### src/rtl/uart_pkg.sv
// Shared UART definitions: framer state encoding and the default frame start marker.
package uart_pkg;

  localparam logic [7:0] UART_SYNC_BYTE = 8'hA5;

  typedef enum logic [2:0] {
    ST_HUNT,
    ST_LEN,
    ST_PAYLOAD,
    ST_CHECK,
    ST_DRAIN
  } framer_state_t;

  // States in which the inter-byte idle timer is allowed to run.
  function automatic logic is_counting_state(input framer_state_t s);
    return (s == ST_LEN) || (s == ST_PAYLOAD) || (s == ST_CHECK);
  endfunction

endpackage

### src/rtl/uart_rx_framer_counter.sv
// Idle counter: counts enabled cycles since the last clear and flags the
// cycle in which the LIMIT-th enabled cycle is being counted.
module uart_rx_framer_counter #(
  parameter int LIMIT = 10000
) (
  input  logic clk,
  input  logic i_reset,
  input  logic clear,
  input  logic enable,
  output logic hit
);

  localparam int CW = $clog2(LIMIT + 1);

  logic [CW-1:0] count;

  // Count enabled cycles, holding at the limit so the hit flag stays asserted
  // until the owner clears or disables the counter.
  always_ff @(posedge clk or posedge i_reset) begin
    if (i_reset) begin
      count <= '0;
    end else if (clear) begin
      count <= '0;
    end else if (enable && !hit) begin
      count <= count + 1'b1;
    end
  end

  assign hit = enable && (count == CW'(LIMIT - 1));

endmodule

### src/rtl/uart_rx_framer.sv
// Frame extractor for a byte stream from uart_rx. A frame is SYNC, LEN,
// LEN payload bytes and a checksum byte that makes the modular sum of LEN,
// the payload and the checksum zero. Good payloads are buffered, then
// offered on a valid/ready stream.
module uart_rx_framer
  import uart_pkg::*;
#(
  parameter int               WIDTH     = 8,
  parameter logic [WIDTH-1:0] SYNC_BYTE = WIDTH'(UART_SYNC_BYTE),
  parameter int               MAX_LEN   = 16,
  parameter int               TIMEOUT   = 10000
) (
  input  logic                             clk,
  input  logic                             i_reset,
  input  logic [WIDTH-1:0]                 i_data,
  input  logic                             i_data_valid,
  output logic [WIDTH-1:0]                 o_data,
  output logic                             o_valid,
  input  logic                             i_ready,
  output logic                             o_last,
  output logic [$clog2(MAX_LEN+1)-1:0]     o_pkt_len,
  output logic                             o_len_err,
  output logic                             o_crc_err,
  output logic                             o_timeout,
  output logic                             o_overrun
);

  localparam int LW = $clog2(MAX_LEN + 1);
  localparam int IW = (MAX_LEN > 1) ? $clog2(MAX_LEN) : 1;

  framer_state_t state;
  framer_state_t next_state;

  logic [WIDTH-1:0] buffer [MAX_LEN];
  logic [LW-1:0]    len;
  logic [IW-1:0]    wr_idx;
  logic [IW-1:0]    rd_idx;
  logic [WIDTH-1:0] acc;
  logic [WIDTH-1:0] check_sum;

  logic counting;
  logic timeout_hit;
  logic len_bad;
  logic wr_last;
  logic rd_last;
  logic sum_ok;

  logic load_len;
  logic wr_en;
  logic start_drain;
  logic drain_adv;
  logic len_err_d;
  logic crc_err_d;
  logic timeout_d;
  logic overrun_d;

  assign counting  = is_counting_state(state);
  assign len_bad   = (i_data == '0) || (i_data > WIDTH'(MAX_LEN));
  assign wr_last   = (LW'(wr_idx) == (len - LW'(1)));
  assign rd_last   = (LW'(rd_idx) == (len - LW'(1)));
  assign check_sum = acc + i_data;
  assign sum_ok    = (check_sum == '0);
  assign drain_adv = (state == ST_DRAIN) && i_ready;

  // An arriving byte clears the idle count, so a byte landing on the timeout
  // cycle wins over the timeout.
  uart_rx_framer_counter #(
    .LIMIT (TIMEOUT)
  ) u_idle_counter (
    .clk     (clk),
    .i_reset (i_reset),
    .clear   (i_data_valid || !counting),
    .enable  (counting),
    .hit     (timeout_hit)
  );

  // State register.
  always_ff @(posedge clk or posedge i_reset) begin
    if (i_reset) begin
      state <= ST_HUNT;
    end else begin
      state <= next_state;
    end
  end

  // Next-state logic and per-cycle datapath/error strobes.
  always_comb begin
    next_state  = state;
    load_len    = 1'b0;
    wr_en       = 1'b0;
    start_drain = 1'b0;
    len_err_d   = 1'b0;
    crc_err_d   = 1'b0;
    timeout_d   = 1'b0;
    overrun_d   = 1'b0;
    case (state)
      ST_HUNT: begin
        if (i_data_valid && (i_data == SYNC_BYTE)) begin
          next_state = ST_LEN;
        end
      end
      ST_LEN: begin
        if (i_data_valid) begin
          if (len_bad) begin
            len_err_d  = 1'b1;
            next_state = ST_HUNT;
          end else begin
            load_len   = 1'b1;
            next_state = ST_PAYLOAD;
          end
        end else if (timeout_hit) begin
          timeout_d  = 1'b1;
          next_state = ST_HUNT;
        end
      end
      ST_PAYLOAD: begin
        if (i_data_valid) begin
          wr_en = 1'b1;
          if (wr_last) begin
            next_state = ST_CHECK;
          end
        end else if (timeout_hit) begin
          timeout_d  = 1'b1;
          next_state = ST_HUNT;
        end
      end
      ST_CHECK: begin
        if (i_data_valid) begin
          if (sum_ok) begin
            start_drain = 1'b1;
            next_state  = ST_DRAIN;
          end else begin
            crc_err_d  = 1'b1;
            next_state = ST_HUNT;
          end
        end else if (timeout_hit) begin
          timeout_d  = 1'b1;
          next_state = ST_HUNT;
        end
      end
      ST_DRAIN: begin
        if (i_data_valid) begin
          overrun_d = 1'b1;
        end
        if (i_ready && rd_last) begin
          next_state = ST_HUNT;
        end
      end
      default: begin
        next_state = ST_HUNT;
      end
    endcase
  end

  // Length, indices, running checksum and registered error pulses.
  always_ff @(posedge clk or posedge i_reset) begin
    if (i_reset) begin
      len       <= '0;
      wr_idx    <= '0;
      rd_idx    <= '0;
      acc       <= '0;
      o_len_err <= 1'b0;
      o_crc_err <= 1'b0;
      o_timeout <= 1'b0;
      o_overrun <= 1'b0;
    end else begin
      o_len_err <= len_err_d;
      o_crc_err <= crc_err_d;
      o_timeout <= timeout_d;
      o_overrun <= overrun_d;
      if (load_len) begin
        len    <= LW'(i_data);
        wr_idx <= '0;
        acc    <= i_data;
      end
      if (wr_en) begin
        wr_idx <= wr_idx + 1'b1;
        acc    <= check_sum;
      end
      if (start_drain) begin
        rd_idx <= '0;
      end else if (drain_adv) begin
        rd_idx <= rd_idx + 1'b1;
      end
    end
  end

  // Payload storage; contents are only meaningful once a frame passes its check.
  always_ff @(posedge clk) begin
    if (wr_en) begin
      buffer[wr_idx] <= i_data;
    end
  end

  assign o_valid   = (state == ST_DRAIN);
  assign o_data    = o_valid ? buffer[rd_idx] : '0;
  assign o_last    = o_valid && rd_last;
  assign o_pkt_len = o_valid ? len : '0;

endmodule

### config.mk
export PLATFORM = ihp-sg13g2
export DESIGN_NAME = uart_rx_framer
export DESIGN_NICKNAME = d
export VERILOG_FILES = /design/src/rtl/uart_pkg.sv /design/src/rtl/uart_rx_framer_counter.sv /design/src/rtl/uart_rx_framer.sv
export SDC_FILE = /design/constraint.sdc
export NUM_CORES = 1
export LEC_CHECK = 0
export BUFFER_PORTS_ARGS = -buffer_cell sg13g2_buf_2
export CORE_ASPECT_RATIO = 0.9
export CORE_MARGIN = 30
export CORE_UTILIZATION = 34
export DETAILED_ROUTE_END_ITERATION = 8
export PLACE_DENSITY = 0.47
export SLEW_MARGIN = 0
export SYNTH_ARGS = -nofsm -noshare
export SYNTH_HDL_FRONTEND = slang
export SYNTH_SLANG_ARGS = --single-unit
export TNS_END_PERCENT = 5
### constraint.sdc
create_clock -name clk -period 2.85 [get_ports clk]
set_input_delay 0.285 -clock clk [delete_from_list [all_inputs] [get_ports clk]]
set_output_delay 0.285 -clock clk [all_outputs]
set_load 0.01 [all_outputs]
# After elaboration in Yosys (flattened, before gate mapping)
# Memory sizes are Yosys's and may differ from the RTL's.
# Cells that the tools add are included.
[totals]
ff_bits = 42
latch_bits = 0
mem_bits_rw = 128
rom_bits = 0
in_bits = 12
mem_count = 1
[op_classes]
add_sub_neg = 5
n_mul = 0
n_div = 0
order_cmp = 1
n_eq_ne = 11
n_shift = 0
n_mux = 40
n_bitwise = 0
n_reduce_logical = 20
[memory_table]
columns = ["memory", "words", "width", "read_ports", "rd_ports_with_merged_regs", "wr", "line_no", "source"]
rows = [
  ["buffer", 16, 8, 1, 0, 1, "uart_rx_framer.sv:34", "logic [WIDTH-1:0] buffer [MAX_LEN];"],
]
[op_table]
columns = ["cell", "count"]
rows = [
  ["$mux 14", 2],
  ["$mux 3", 8],
  ["$mux 8", 3],
  ["$mux 1", 20],
  ["$logic_not 8->1", 2],
  ["$mux 4", 4],
  ["$pmux 3 s5", 1],
  ["$add 14x1->14 const B", 1],
  ["$eq 14x14->1 const B", 1],
  ["$eq 4x5->1", 2],
  ["$add 4x1->4 const B", 2],
  ["$add 8x8->8", 1],
  ["$eq 8x8->1 const B", 1],
  ["$gt 8x5->1 const B", 1],
  ["$eq 3x2->1 const B", 2],
  ["$logic_and 1x1->1", 6],
  ["$reduce_bool 2->1", 3],
  ["$mux 5", 1],
  ["$sub 5x1->5 const B", 1],
  ["$logic_or 1x1->1", 4],
  ["$eq 3x1->1 const B", 1],
  ["$eq 3x3->1 const B", 1],
  ["$logic_not 3->1", 1],
  ["$ne 3x3->1 const B", 1],
  ["other kinds (6)", 7],
]

# Logic depth before layout (Yosys ltp)
# Gate-level depths: netlist of the first run.
[logic_depth]
word_depth = 8
depth_mapped = 10
mapped_depth_nobuf = 7

# By module
# Synthesis of the first run repeated with hierarchy kept, for this count alone.
[hier_totals]
cells_unflattened = 765
area_unflattened_um2 = 15873.9
[modules_own_cells]
columns = ["module", "n_inst", "cells_each", "area_each_um2", "seq_area_each_um2"]
rows = [
  ["uart_rx_framer", 1, 678, 14458.7, 7642.3],
  ["uart_rx_framer_counter", 1, 87, 1415.2, 685.8],
]

# Worst setup path after synthesis of the first run
# No wires, ideal clock.
[synth_timing]
path_kind = "input to register"
from = "in i_data[1]"
to = "reg acc[7]"
setup_ns = 0.119
arrival_ns = 1.365
t_required_ns = 2.731
setup_slack_ns = 1.366
stages = 8
n_path_buf = 1
path_cell_list = "buf_4 -> nor4_1 -> xnor2_1 -> or4_1 -> nor4_2 -> nor2_2 -> a21o_1 -> a21o_1"
[synth_via]
elab_chain_cells = 6
[synth_rtl]
columns = ["element", "line_no", "source"]
rows = [
  ["start, declared", "uart_rx_framer.sv:15", "input logic [WIDTH-1:0] i_data,"],
  ["$gt 8x5->1 / $logic_not 8->1 (equally long branches)", "uart_rx_framer.sv:58", "assign len_bad = (i_data == '0) || (i_data > WIDTH'(MAX_LEN));"],
  ["$logic_or 1x1->1", "uart_rx_framer.sv:58", ""],
  ["$mux 1", "uart_rx_framer.sv:104", "if (len_bad) begin"],
  ["$mux 1", "uart_rx_framer.sv:103", "if (i_data_valid) begin"],
  ["$mux 1", "uart_rx_framer.sv:96", "case (state)"],
  ["$reduce_bool 2->1 (no line)", "--", ""],
  ["end signal, assigned", "uart_rx_framer.sv:174", "acc <= i_data;"],
  ["end signal, assigned", "uart_rx_framer.sv:178", "acc <= check_sum;"],
  ["end, declared", "uart_rx_framer.sv:38", "logic [WIDTH-1:0] acc;"],
]
# Several ways; a longest one is shown, not always the timed one.
# A chain may end at the register's enable or synchronous reset.

# Worst setup path in the final report of the first run
[layout_timing]
from = "reg rd_idx[1]"
to = "out o_data[2]"
[layout_via]
elab_chain_cells = 2
[layout_rtl]
columns = ["element", "line_no", "source"]
rows = [
  ["start, declared", "uart_rx_framer.sv:37", "logic [IW-1:0] rd_idx;"],
  ["start signal, assigned", "uart_rx_framer.sv:183", "rd_idx <= rd_idx + 1'b1;"],
  ["$mem_v2 16x8", "--", ""],
  ["$mux 8", "uart_rx_framer.sv:196", "assign o_data = o_valid ? buffer[rd_idx] : '0;"],
  ["end, declared", "uart_rx_framer.sv:17", "output logic [WIDTH-1:0] o_data,"],
]
# No other way between the ends.

==> results.cfg, run 1 <==
[status]
outcome = finished with violations
violations = fanout limit

[die]
rows = 53
io_pins = 31
die_w_um = 286.2
dieHeight_um = 263.6
die-area_um2 = 75420
core_region_area_um2 = 45200
initial_utilization_pct = 34.63
nWellTaps = 0

[route]
first_iter_violations = 249
dr.pass1.iters = 6
drc_errors = 0
routed_wl_mm = 31.34
ant_nets = 0
vias_per_cell = 6.135
vias = 5798
wire_per_inst_um = 33.17

[clocking]
cts_resized = 0
clk_pin_slew_ns = 0.03
cts_inserted_buffers = 49
clock-sinks = 170
htreeDepth = 5
cts_max_path_buffers = 3
postCtsSetupRepairBufs = 0
clkLatencyLatePin_ns = 0.37
postCtsHoldBufs = 0
root_buffer = buf_8
cts_tree = built

[sta]
worst_slew_pin_slew_ns = 0.5518
rsz0062_at_grt = no
tns_ns = 0
setup_viol = 0
fmax_mhz = 457.9
hold_viol = 0
drv_fanout = 1
slew_violations = 0
slew_headroom_pct = 77.99
finalClockSkew_ns = 0.006147
min_period_ns = 2.184
hold_ws_ns = 0.1158
fin_crit_sh_pct = 76.63

[worst_setup_path]
worstSetupPathType = flip-flop to primary output
crit_path_start_kind = flip-flop
reg2reg_to = state[2]$_DFFE_PP0P_
critPathMaxFanout = 8
endpoint_kind = primary output
required_ns = 2.57
worstRegToRegCells = 8
timing.rr.start = acc[2]$_DFFE_PP0P_
arrival_ns = 1.90
rrSetupSlack_ns = 1.12

[power_and_ir_drop]
sw_frac_of_total_pct = 15.13
seqPwrFrac_pct = 55.1
power_switching_mw = 0.8848
finalPower_mw = 5.849
pwr-share-clk_pct = 42.1
irDropWorstVdd_mv = 2.990
powerDensity_nw_per_um2 = 319.1
leakage_nw = 1784
p_int_mw = 4.963
p_comb_share_pct = 2.7

[layout]
area_growth_pct = 17.10
fin_area_um2 = 18330
layout-drive-gt1-share_pct = 9.206
utilization_pct = 40.55
nNetsFinal = 949
nFillCells = 2690
antennaDiodeCount = 0

[hold_path]
hold_path.class = primary input to flip-flop
holdPathStages = 2
hold_path_end = o_overrun$_DFF_PP0_
hp-start = i_data_valid

[synth]
syn_area_um2 = 15650
synth_top_area_cell = dfrbpq_1
synth_commonest_cells = dfrbpq_1, mux2_1, nand2_1
syn_inst = 728
ys_top_cells_by_area = dfrbpq_1, mux2_1, mux4_1
synthDistinctLibCells = 35
synth-seq-cells = 170
synth_most_common_cell = dfrbpq_1
synth_warnings = 1
yosys_most_used_dff = dfrbpq_1
netlist.area_leader.share_pct = 53.21
synth-seq-area-share_pct = 53.21
syn_avg_cell_area_um2 = 21.50

[placement]
gp_congestion = 0.4689
placed_area_um2 = 16770
hpwl_mm = 23.24
portBuffers = 30

[global_routing]
grt_pass1_wl_mm = 47.38
antenna_found_initial = 0
grt_max_degree = 17
grt_use_total_pct = 5.596
overflow = 0
grt_pass1_vias = 6310

[flow_run]
maxCapViolCount = 0
[power by group through the flow]
stage,Combinational (mW),Clock (mW),Sequential [mW]
2_1_floorplan,0.126,0,3.25
5_1_grt,0.178,2.60,3.22
3_3_place_gp,0.157,0,3.25
4_1_cts,0.159,2.49,3.22
3_5_place_dp,0.158,0,3.25
6_report,0.161,2.46,3.22
[critical path: stages (launching register included)]
cell and delay (ns):
dfrbpq_1 0.30, buf_1 0.31, buf_1 0.31, mux4_1 0.21
mux4_1 0.21, and2_1 0.09, buf_2 0.08
[layer usage]
metal / up-vias / global-route usage [%] / routed length, um
Metal4: 0 / 0 / 495
Metal3: 80 / 9.474 / 14660
Metal1: 3047 / - / -
Metal2: 2671 / 13.27 / 16190
Metal5: - / 0 / 0
[state kept, by name, summed over array words and instances (netlist names)]
register              count
rd_idx                    4
o_timeout                 1
o_crc_err                 1
len                       5
o_overrun                 1
wr_idx                    4
buffer                  128
u_idle_counter.count     14
o_len_err                 1
acc                       8
state                     3
[final cells by class]
type / count / area [um2] / area share, %
clock buffers: 49 / 1504 / 8.206
clock inverters: 10 / 54.43 / 0.2970
inverters: 15 / 83.46 / 0.4554
multi-input cells: 471 / 6632 / 36.18
flip-flops and latches: 170 / 8328 / 45.44
tie cells: 128 / 929.0 / 5.068
repair buffers: 102 / 798.3 / 4.356
[cells in the final DEF, fill, tap and decap left out, drive strengths merged, types with 4 or more instances in the layout]
| cell type | n |
|---|---|
| mux4 | 40 |
| nand4 | 9 |
| and2 | 21 |
| dfrbpq | 170 |
| nor4 | 4 |
| o21ai | 48 |
| xor2 | 17 |
| nand3b | 4 |
| a221oi | 7 |
| tiehi | 128 |
| xnor2 | 14 |
| nand2b | 10 |
| a21o | 11 |
| mux2 | 113 |
| nor3 | 13 |
| nor2 | 47 |
| buf | 151 |
| a22oi | 7 |
| nor2b | 8 |
| nand3 | 15 |
| inv | 25 |
| nand2 | 60 |
| a21oi | 11 |
[stage by stage]
step           worst slack [ns]  instances
2_1_floorplan             1.366        855
3_3_place_gp             0.8106        886
3_5_place_dp             0.7443        886
4_1_cts                  0.5999        945
5_1_grt                  0.5300        945
6_report                 0.6659        945
[worst max-delay path by stage]
stage | start | to | slack, ns | cells after the start
final | rd_idx[1]$_DFFE_PP0P_ | o_data[2] | 0.67 | 6
after global routing | rd_idx[1]$_DFFE_PP0P_ | o_data[2] | 0.53 | 6
after CTS | rd_idx[0]$_DFFE_PP0P_ | o_data[2] | 0.60 | 6
after detailed placement | i_data[1] | state[2]$_DFFE_PP0P_ | 0.74 | 9
after global placement | i_data[1] | state[2]$_DFFE_PP0P_ | 0.81 | 9
after floorplan | i_data[1] | acc[7]$_DFFE_PP0P_ | 1.37 | 8
[logic make-up (layout without fill, tap and decap cells)]
logic type / Yosys count / after routing / synth area share (%)
AO/OA/AOI/OAI: 84 / 84 / 5.446
multiplexers: 153 / 153 / 22.84
flip-flops: 170 / 170 / 53.21
AND/OR/NAND/NOR: 203 / 203 / 11.21
other: 1 / 128 / 0.04637
buffers and inverters: 86 / 176 / 4.382
XOR/XNOR: 31 / 31 / 2.875
Power figures use the tool's default switching activity.
==> run 2, diff against run 1 <==
- clock period: 2.85 -> 2.3 ns (I/O delays scaled with it)
==> run 2 against run 1 <==
  * The run still ends with fanout limit unresolved
  * First-iteration DRC count fell by 16%
  * Sequential share of layout area shrank 0.090 points
  * Utilization increased by 0.080 points
  * Clock power increased by 24%
  * Combinational power rose by 22%
  * Die area unchanged
  * Flip-flop and latch count did not move
  * Largest power group unchanged
  * Final area is 0.20% higher
  * Global-route usage hardly changed
  * Count of clock-buffer cells in the layout unchanged
==> results.cfg, run 2 (synthesis results as in run 1) <==
[route]
dr.pass1.iters = 4
routed_wl_mm = 31.68
route.metal4.wl_um = 388
wl_metal2_mm = 16.84
wire_per_inst_um = 33.49
first_iter_violations = 209
ant_nets = 0
vias = 5750
wl_metal3_mm = 14.45
drc_errors = 0
vias_per_cell = 6.078

[sta]
min_period_ns = 1.957
slew_violations = 0
fin_crit_sh_pct = 85.08
tns_ns = 0
fmax_mhz = 511.0
setup_viol = 0
finalClockSkew_ns = 0.006443
slew_headroom_pct = 81.53
worst_slew_pin_slew_ns = 0.4632
setup_slack_ns = 0.3432
rsz0062_at_grt = no
drv_fanout = 1
hold_viol = 0

[die]
rows = 53
nWellTaps = 0
die_w_um = 286.2
dieHeight_um = 263.6
die-area_um2 = 75420
initial_utilization_pct = 34.63
core_region_area_um2 = 45200
io_pins = 31

[clocking]
cts_inserted_buffers = 49
postCtsHoldBufs = 0
root_buffer = buf_8
cts_max_path_buffers = 3
cts_resized = 0
clk_pin_slew_ns = 0.03
clkLatencyLatePin_ns = 0.37
htreeDepth = 5
postCtsSetupRepairBufs = 0
clock-sinks = 170
cts_tree = built

[flow_run]
maxCapViolCount = 0

[worst_setup_path]
worstRegToRegCells = 6
crit_path_start_kind = flip-flop
required_ns = 2.07
reg2reg_to = buffer[12][1]$_DFFE_PP_
worstSetupPathType = flip-flop to primary output
critPathMaxFanout = 7
crit_start = rd_idx[0]$_DFFE_PP0P_
rrSetupSlack_ns = 0.70
timing.rr.start = state[2]$_DFFE_PP0P_
endpoint_kind = primary output
arrival_ns = 1.73

[placement]
place_ws_ns = 0.4157
gp_congestion = 0.4680
hpwl_mm = 23.28
portBuffers = 30
placed_area_um2 = 16810

[hold_path]
holdPathStages = 2
hold_path.class = primary input to flip-flop
hold_path_end = o_overrun$_DFF_PP0_
hp-start = i_data_valid

[global_routing]
antenna_found_initial = 0
overflow = 0
grt_pass1_vias = 6284
grt_max_degree = 17
grt_pass1_wl_mm = 47.62
grt_use_total_pct = 5.605

[power_and_ir_drop]
sw_frac_of_total_pct = 15.19
p_comb_share_pct = 2.7
leakage_nw = 1776
p_int_mw = 6.148
pwr-share-clk_pct = 42.2
seqPwrFrac_pct = 55.1
power_switching_mw = 1.101
irDropWorstVdd_mv = 4.264
powerDensity_nw_per_um2 = 394.8

[layout]
nFillCells = 2726
layout.cells.most_common = dfrbpq_1
multi_input_area_um2 = 6632
top_regs = buffer (128), u_idle_counter.count (14), acc (8)
layout-drive-gt1-share_pct = 10.25
largest_reg_flops = 128
regMostFlops = buffer
area_growth_pct = 17.33
final_cell_mix = dfrbpq_1, tiehi, mux2_1
antennaDiodeCount = 0
seqCellArea_um2 = 8328
fin_area_um2 = 18370
utilization_pct = 40.63
nNetsFinal = 950

[status]
outcome = finished with violations
violations = fanout limit
[run 2: area by class of cell]
| class | instances | area share, % |
|---|---|---|
| Multi-Input combinational cell | 471 | 36.11 |
| Clock buffer | 49 | 8.190 |
| Timing Repair Buffer | 103 | 4.545 |
| Inverter | 15 | 0.4545 |
| Clock inverter | 10 | 0.2964 |
| Tie cell | 128 | 5.058 |
| Sequential cell | 170 | 45.35 |
[run 2: power by group through the flow]
stage	Sequential, mW	Combinational [mW]	Clock, mW
after CTS	4.00	0.194	3.10
after global routing	3.99	0.216	3.23
after floorplan	4.03	0.156	0
final	4.00	0.197	3.06
after global placement	4.03	0.190	0
after detailed placement	4.03	0.193	0
[run 2: how the worst max path moves through the flow]
stage | slack (ns) | endpoint
floorplan | 0.87 | acc[7]$_DFFE_PP0P_
global placement | 0.48 | len[1]$_DFFE_PP0P_
detailed placement | 0.42 | state[2]$_DFFE_PP0P_
CTS | 0.29 | o_pkt_len[3]
global route | 0.15 | o_pkt_len[3]
finish | 0.34 | o_data[5]
[run 2: per-layer routing]
layer   share of wire (%)  GRT usage, %  vias to the layer above
Metal2                 53         13.42                     2630
Metal3                 46         9.388                       67
Metal1                  -             -                     3053
Metal4                1.2             0                        0
Metal5                  0             0                        -
[run 2: worst max-delay path, cell delays in order (launching register included)]
cell and delay (ns):
dfrbpq_1 0.33, buf_1 0.33, mux4_1 0.31, mux4_1 0.21, and2_1 0.09, buf_2 0.09
[run 2: stage by stage]
| step | instances | hold WS [ns] | total power [mW] |
|---|---|---|---|
| 2_1_floorplan | 855 | 0.2622 | 4.184 |
| 3_3_place_gp | 887 | 0.2725 | 4.221 |
| 3_5_place_dp | 887 | 0.2772 | 4.224 |
| 4_1_cts | 946 | 0.02118 | 7.288 |
| 5_1_grt | 946 | 0.01132 | 7.439 |
| 6_report | 946 | 0.05800 | 7.251 |
==> run 3, diff against run 2 <==
- CORE_ASPECT_RATIO: 0.9 -> 0.5
- SKIP_LAST_GASP: not set -> 1
==> run 3 against run 2 <==
  * The flow still finishes with violations (fanout limit)
  * Hold slack better by 0.067 ns
  * Total power up 17%
  * Sequential power is essentially flat
  * Global-route usage is 0.71 points lower
  * Combinational power is essentially flat
  * Flip-flop and latch count stayed put
  * Final cell count increased by 0.11%
  * Via count shrank 0.75%
  * Worst setup slack improved by 0.058 ns
  * Largest cell class unchanged
  * Largest power group is now the clock network
==> results.cfg, run 3 (synthesis results as in run 1) <==
[sta]
slew_headroom_pct = 79.93
slew_violations = 0
finalClockSkew_ns = 0.004386
rsz0062_at_grt = no
worst_slew_pin_slew_ns = 0.5032
drv_fanout = 1
hold_viol = 0
fmax_mhz = 526.8
setup_viol = 0
fin_crit_sh_pct = 82.54
tns_ns = 0
min_period_ns = 1.898

[global_routing]
grt_use_total_pct = 4.892
grt_pass1_vias = 6188
grt_pass1_wl_mm = 43.35
antenna_found_initial = 0
overflow = 0
grt_max_degree = 17

[power_and_ir_drop]
irDropWorstVdd_mv = 5.194
leakage_nw = 1798
powerDensity_nw_per_um2 = 443.4

[clocking]
clk_pin_slew_ns = 0.02
cts_tree = built
root_buffer = buf_16
postCtsHoldBufs = 0
cts_max_path_buffers = 3
htreeDepth = 5
cts_inserted_buffers = 49
clock-sinks = 170
postCtsSetupRepairBufs = 0
cts_resized = 0
clkLatencyLatePin_ns = 0.29

[worst_setup_path]
critPathMaxFanout = 8
arrival_ns = 1.67
endpoint_kind = primary output
required_ns = 2.07
worstSetupPathType = flip-flop to primary output
path_buf_inv = 2
crit_path_start_kind = flip-flop
critPathTopFamily = multiplexers
max_stage_delay_ns = 0.38
crit_slowest_cell = dfrbpq_1
cp_cell_sequence = buf_2 > mux4_1 > mux4_1 > and2_1 > buf_2

[layout]
nFillCells = 2684
final_cell_mix = dfrbpq_1, tiehi, mux2_1
area_growth_pct = 21.87
nNetsFinal = 951
layout-drive-gt1-share_pct = 9.715
top_regs = buffer (128), u_idle_counter.count (14), acc (8)
largest_reg_flops = 128
utilization_pct = 41.66
regMostFlops = buffer
antennaDiodeCount = 0
layout.cells.most_common = dfrbpq_1

[status]
outcome = finished with violations
violations = fanout limit

[route]
vias = 5707
wl_metal3_mm = 14.12
routed_wl_mm = 28.50
ant_nets = 0
wl_metal2_mm = 14.17
drc_errors = 0
routed.top_layer = Metal4
wire_per_inst_um = 30.09
vias_per_cell = 6.026
dr.pass1.iters = 4
first_iter_violations = 200
route.metal4.wl_um = 207

[die]
core_region_area_um2 = 45800
rows = 40
die-area_um2 = 76950
die_w_um = 363.4
nWellTaps = 0
io_pins = 31
initial_utilization_pct = 34.18
dieHeight_um = 211.7

[placement]
hpwl_mm = 21.39
gp_congestion = 0.4641
portBuffers = 30

[flow_run]
maxCapViolCount = 0

[hold_path]
hold_path.class = primary input to flip-flop
run 3: path summary, 6_finish.rpt:
path | from | endpoint | slack, ns | cells past startpoint
max | rd_idx[0]$_DFFE_PP0P_ | o_data[0] | 0.40 | 5
min | i_data_valid | o_overrun$_DFF_PP0_ | 0.12 | 2
max reg2reg | acc[4]$_DFFE_PP0P_ | state[2]$_DFFE_PP0P_ | 0.49 | 8
min reg2reg | buffer[6][7]$_DFFE_PP_ | buffer[6][7]$_DFFE_PP_ | 0.28 | 2
max in group asynchronous | i_reset | acc[3]$_DFFE_PP0P_ | 1.44 | 4
min in group asynchronous | i_reset | u_idle_counter.count[2]$_DFFE_PP0P_ | 0.29 | 2
run 3: area by class of cell:
cell class | instances | area (um2) | area share, %
clock inverters | 10 | 54.43 | 0.2853
clock buffers | 49 | 2223 | 11.65
tie cells | 128 | 929.0 | 4.870
inverters | 15 | 83.46 | 0.4375
flip-flops and latches | 170 | 8328 | 43.66
multi-input cells | 471 | 6632 | 34.76
repair buffers | 104 | 827.4 | 4.337
run 3: power breakdown:
group          switching, mW  total, mW  internal, mW
clock                   1.16       4.26          3.10
combinational          0.113      0.196        0.0829
sequential           0.00538       4.00          4.00
run 3: per-layer routing:
| layer | track usage, % | up-vias |
|---|---|---|
| Metal3 | 9.073 | 38 |
| Metal2 | 10.62 | 2621 |
| Metal4 | 0 | 0 |
| Metal5 | 0 | - |
| Metal1 | - | 3048 |
run 3: stage by stage:
step	std cells	hold slack, ns	power, mW	instance area [um2]	setup slack [ns]
finish	947	0.1249	8.459	19080	0.4016
global route	947	0.09707	8.666	19080	0.2690
CTS	947	0.08469	8.513	19080	0.3509
detailed placement	888	0.2756	4.225	16800	0.3954
global placement	888	0.2703	4.225	16800	0.4169
floorplan	855	0.2622	4.184	16570	0.8710
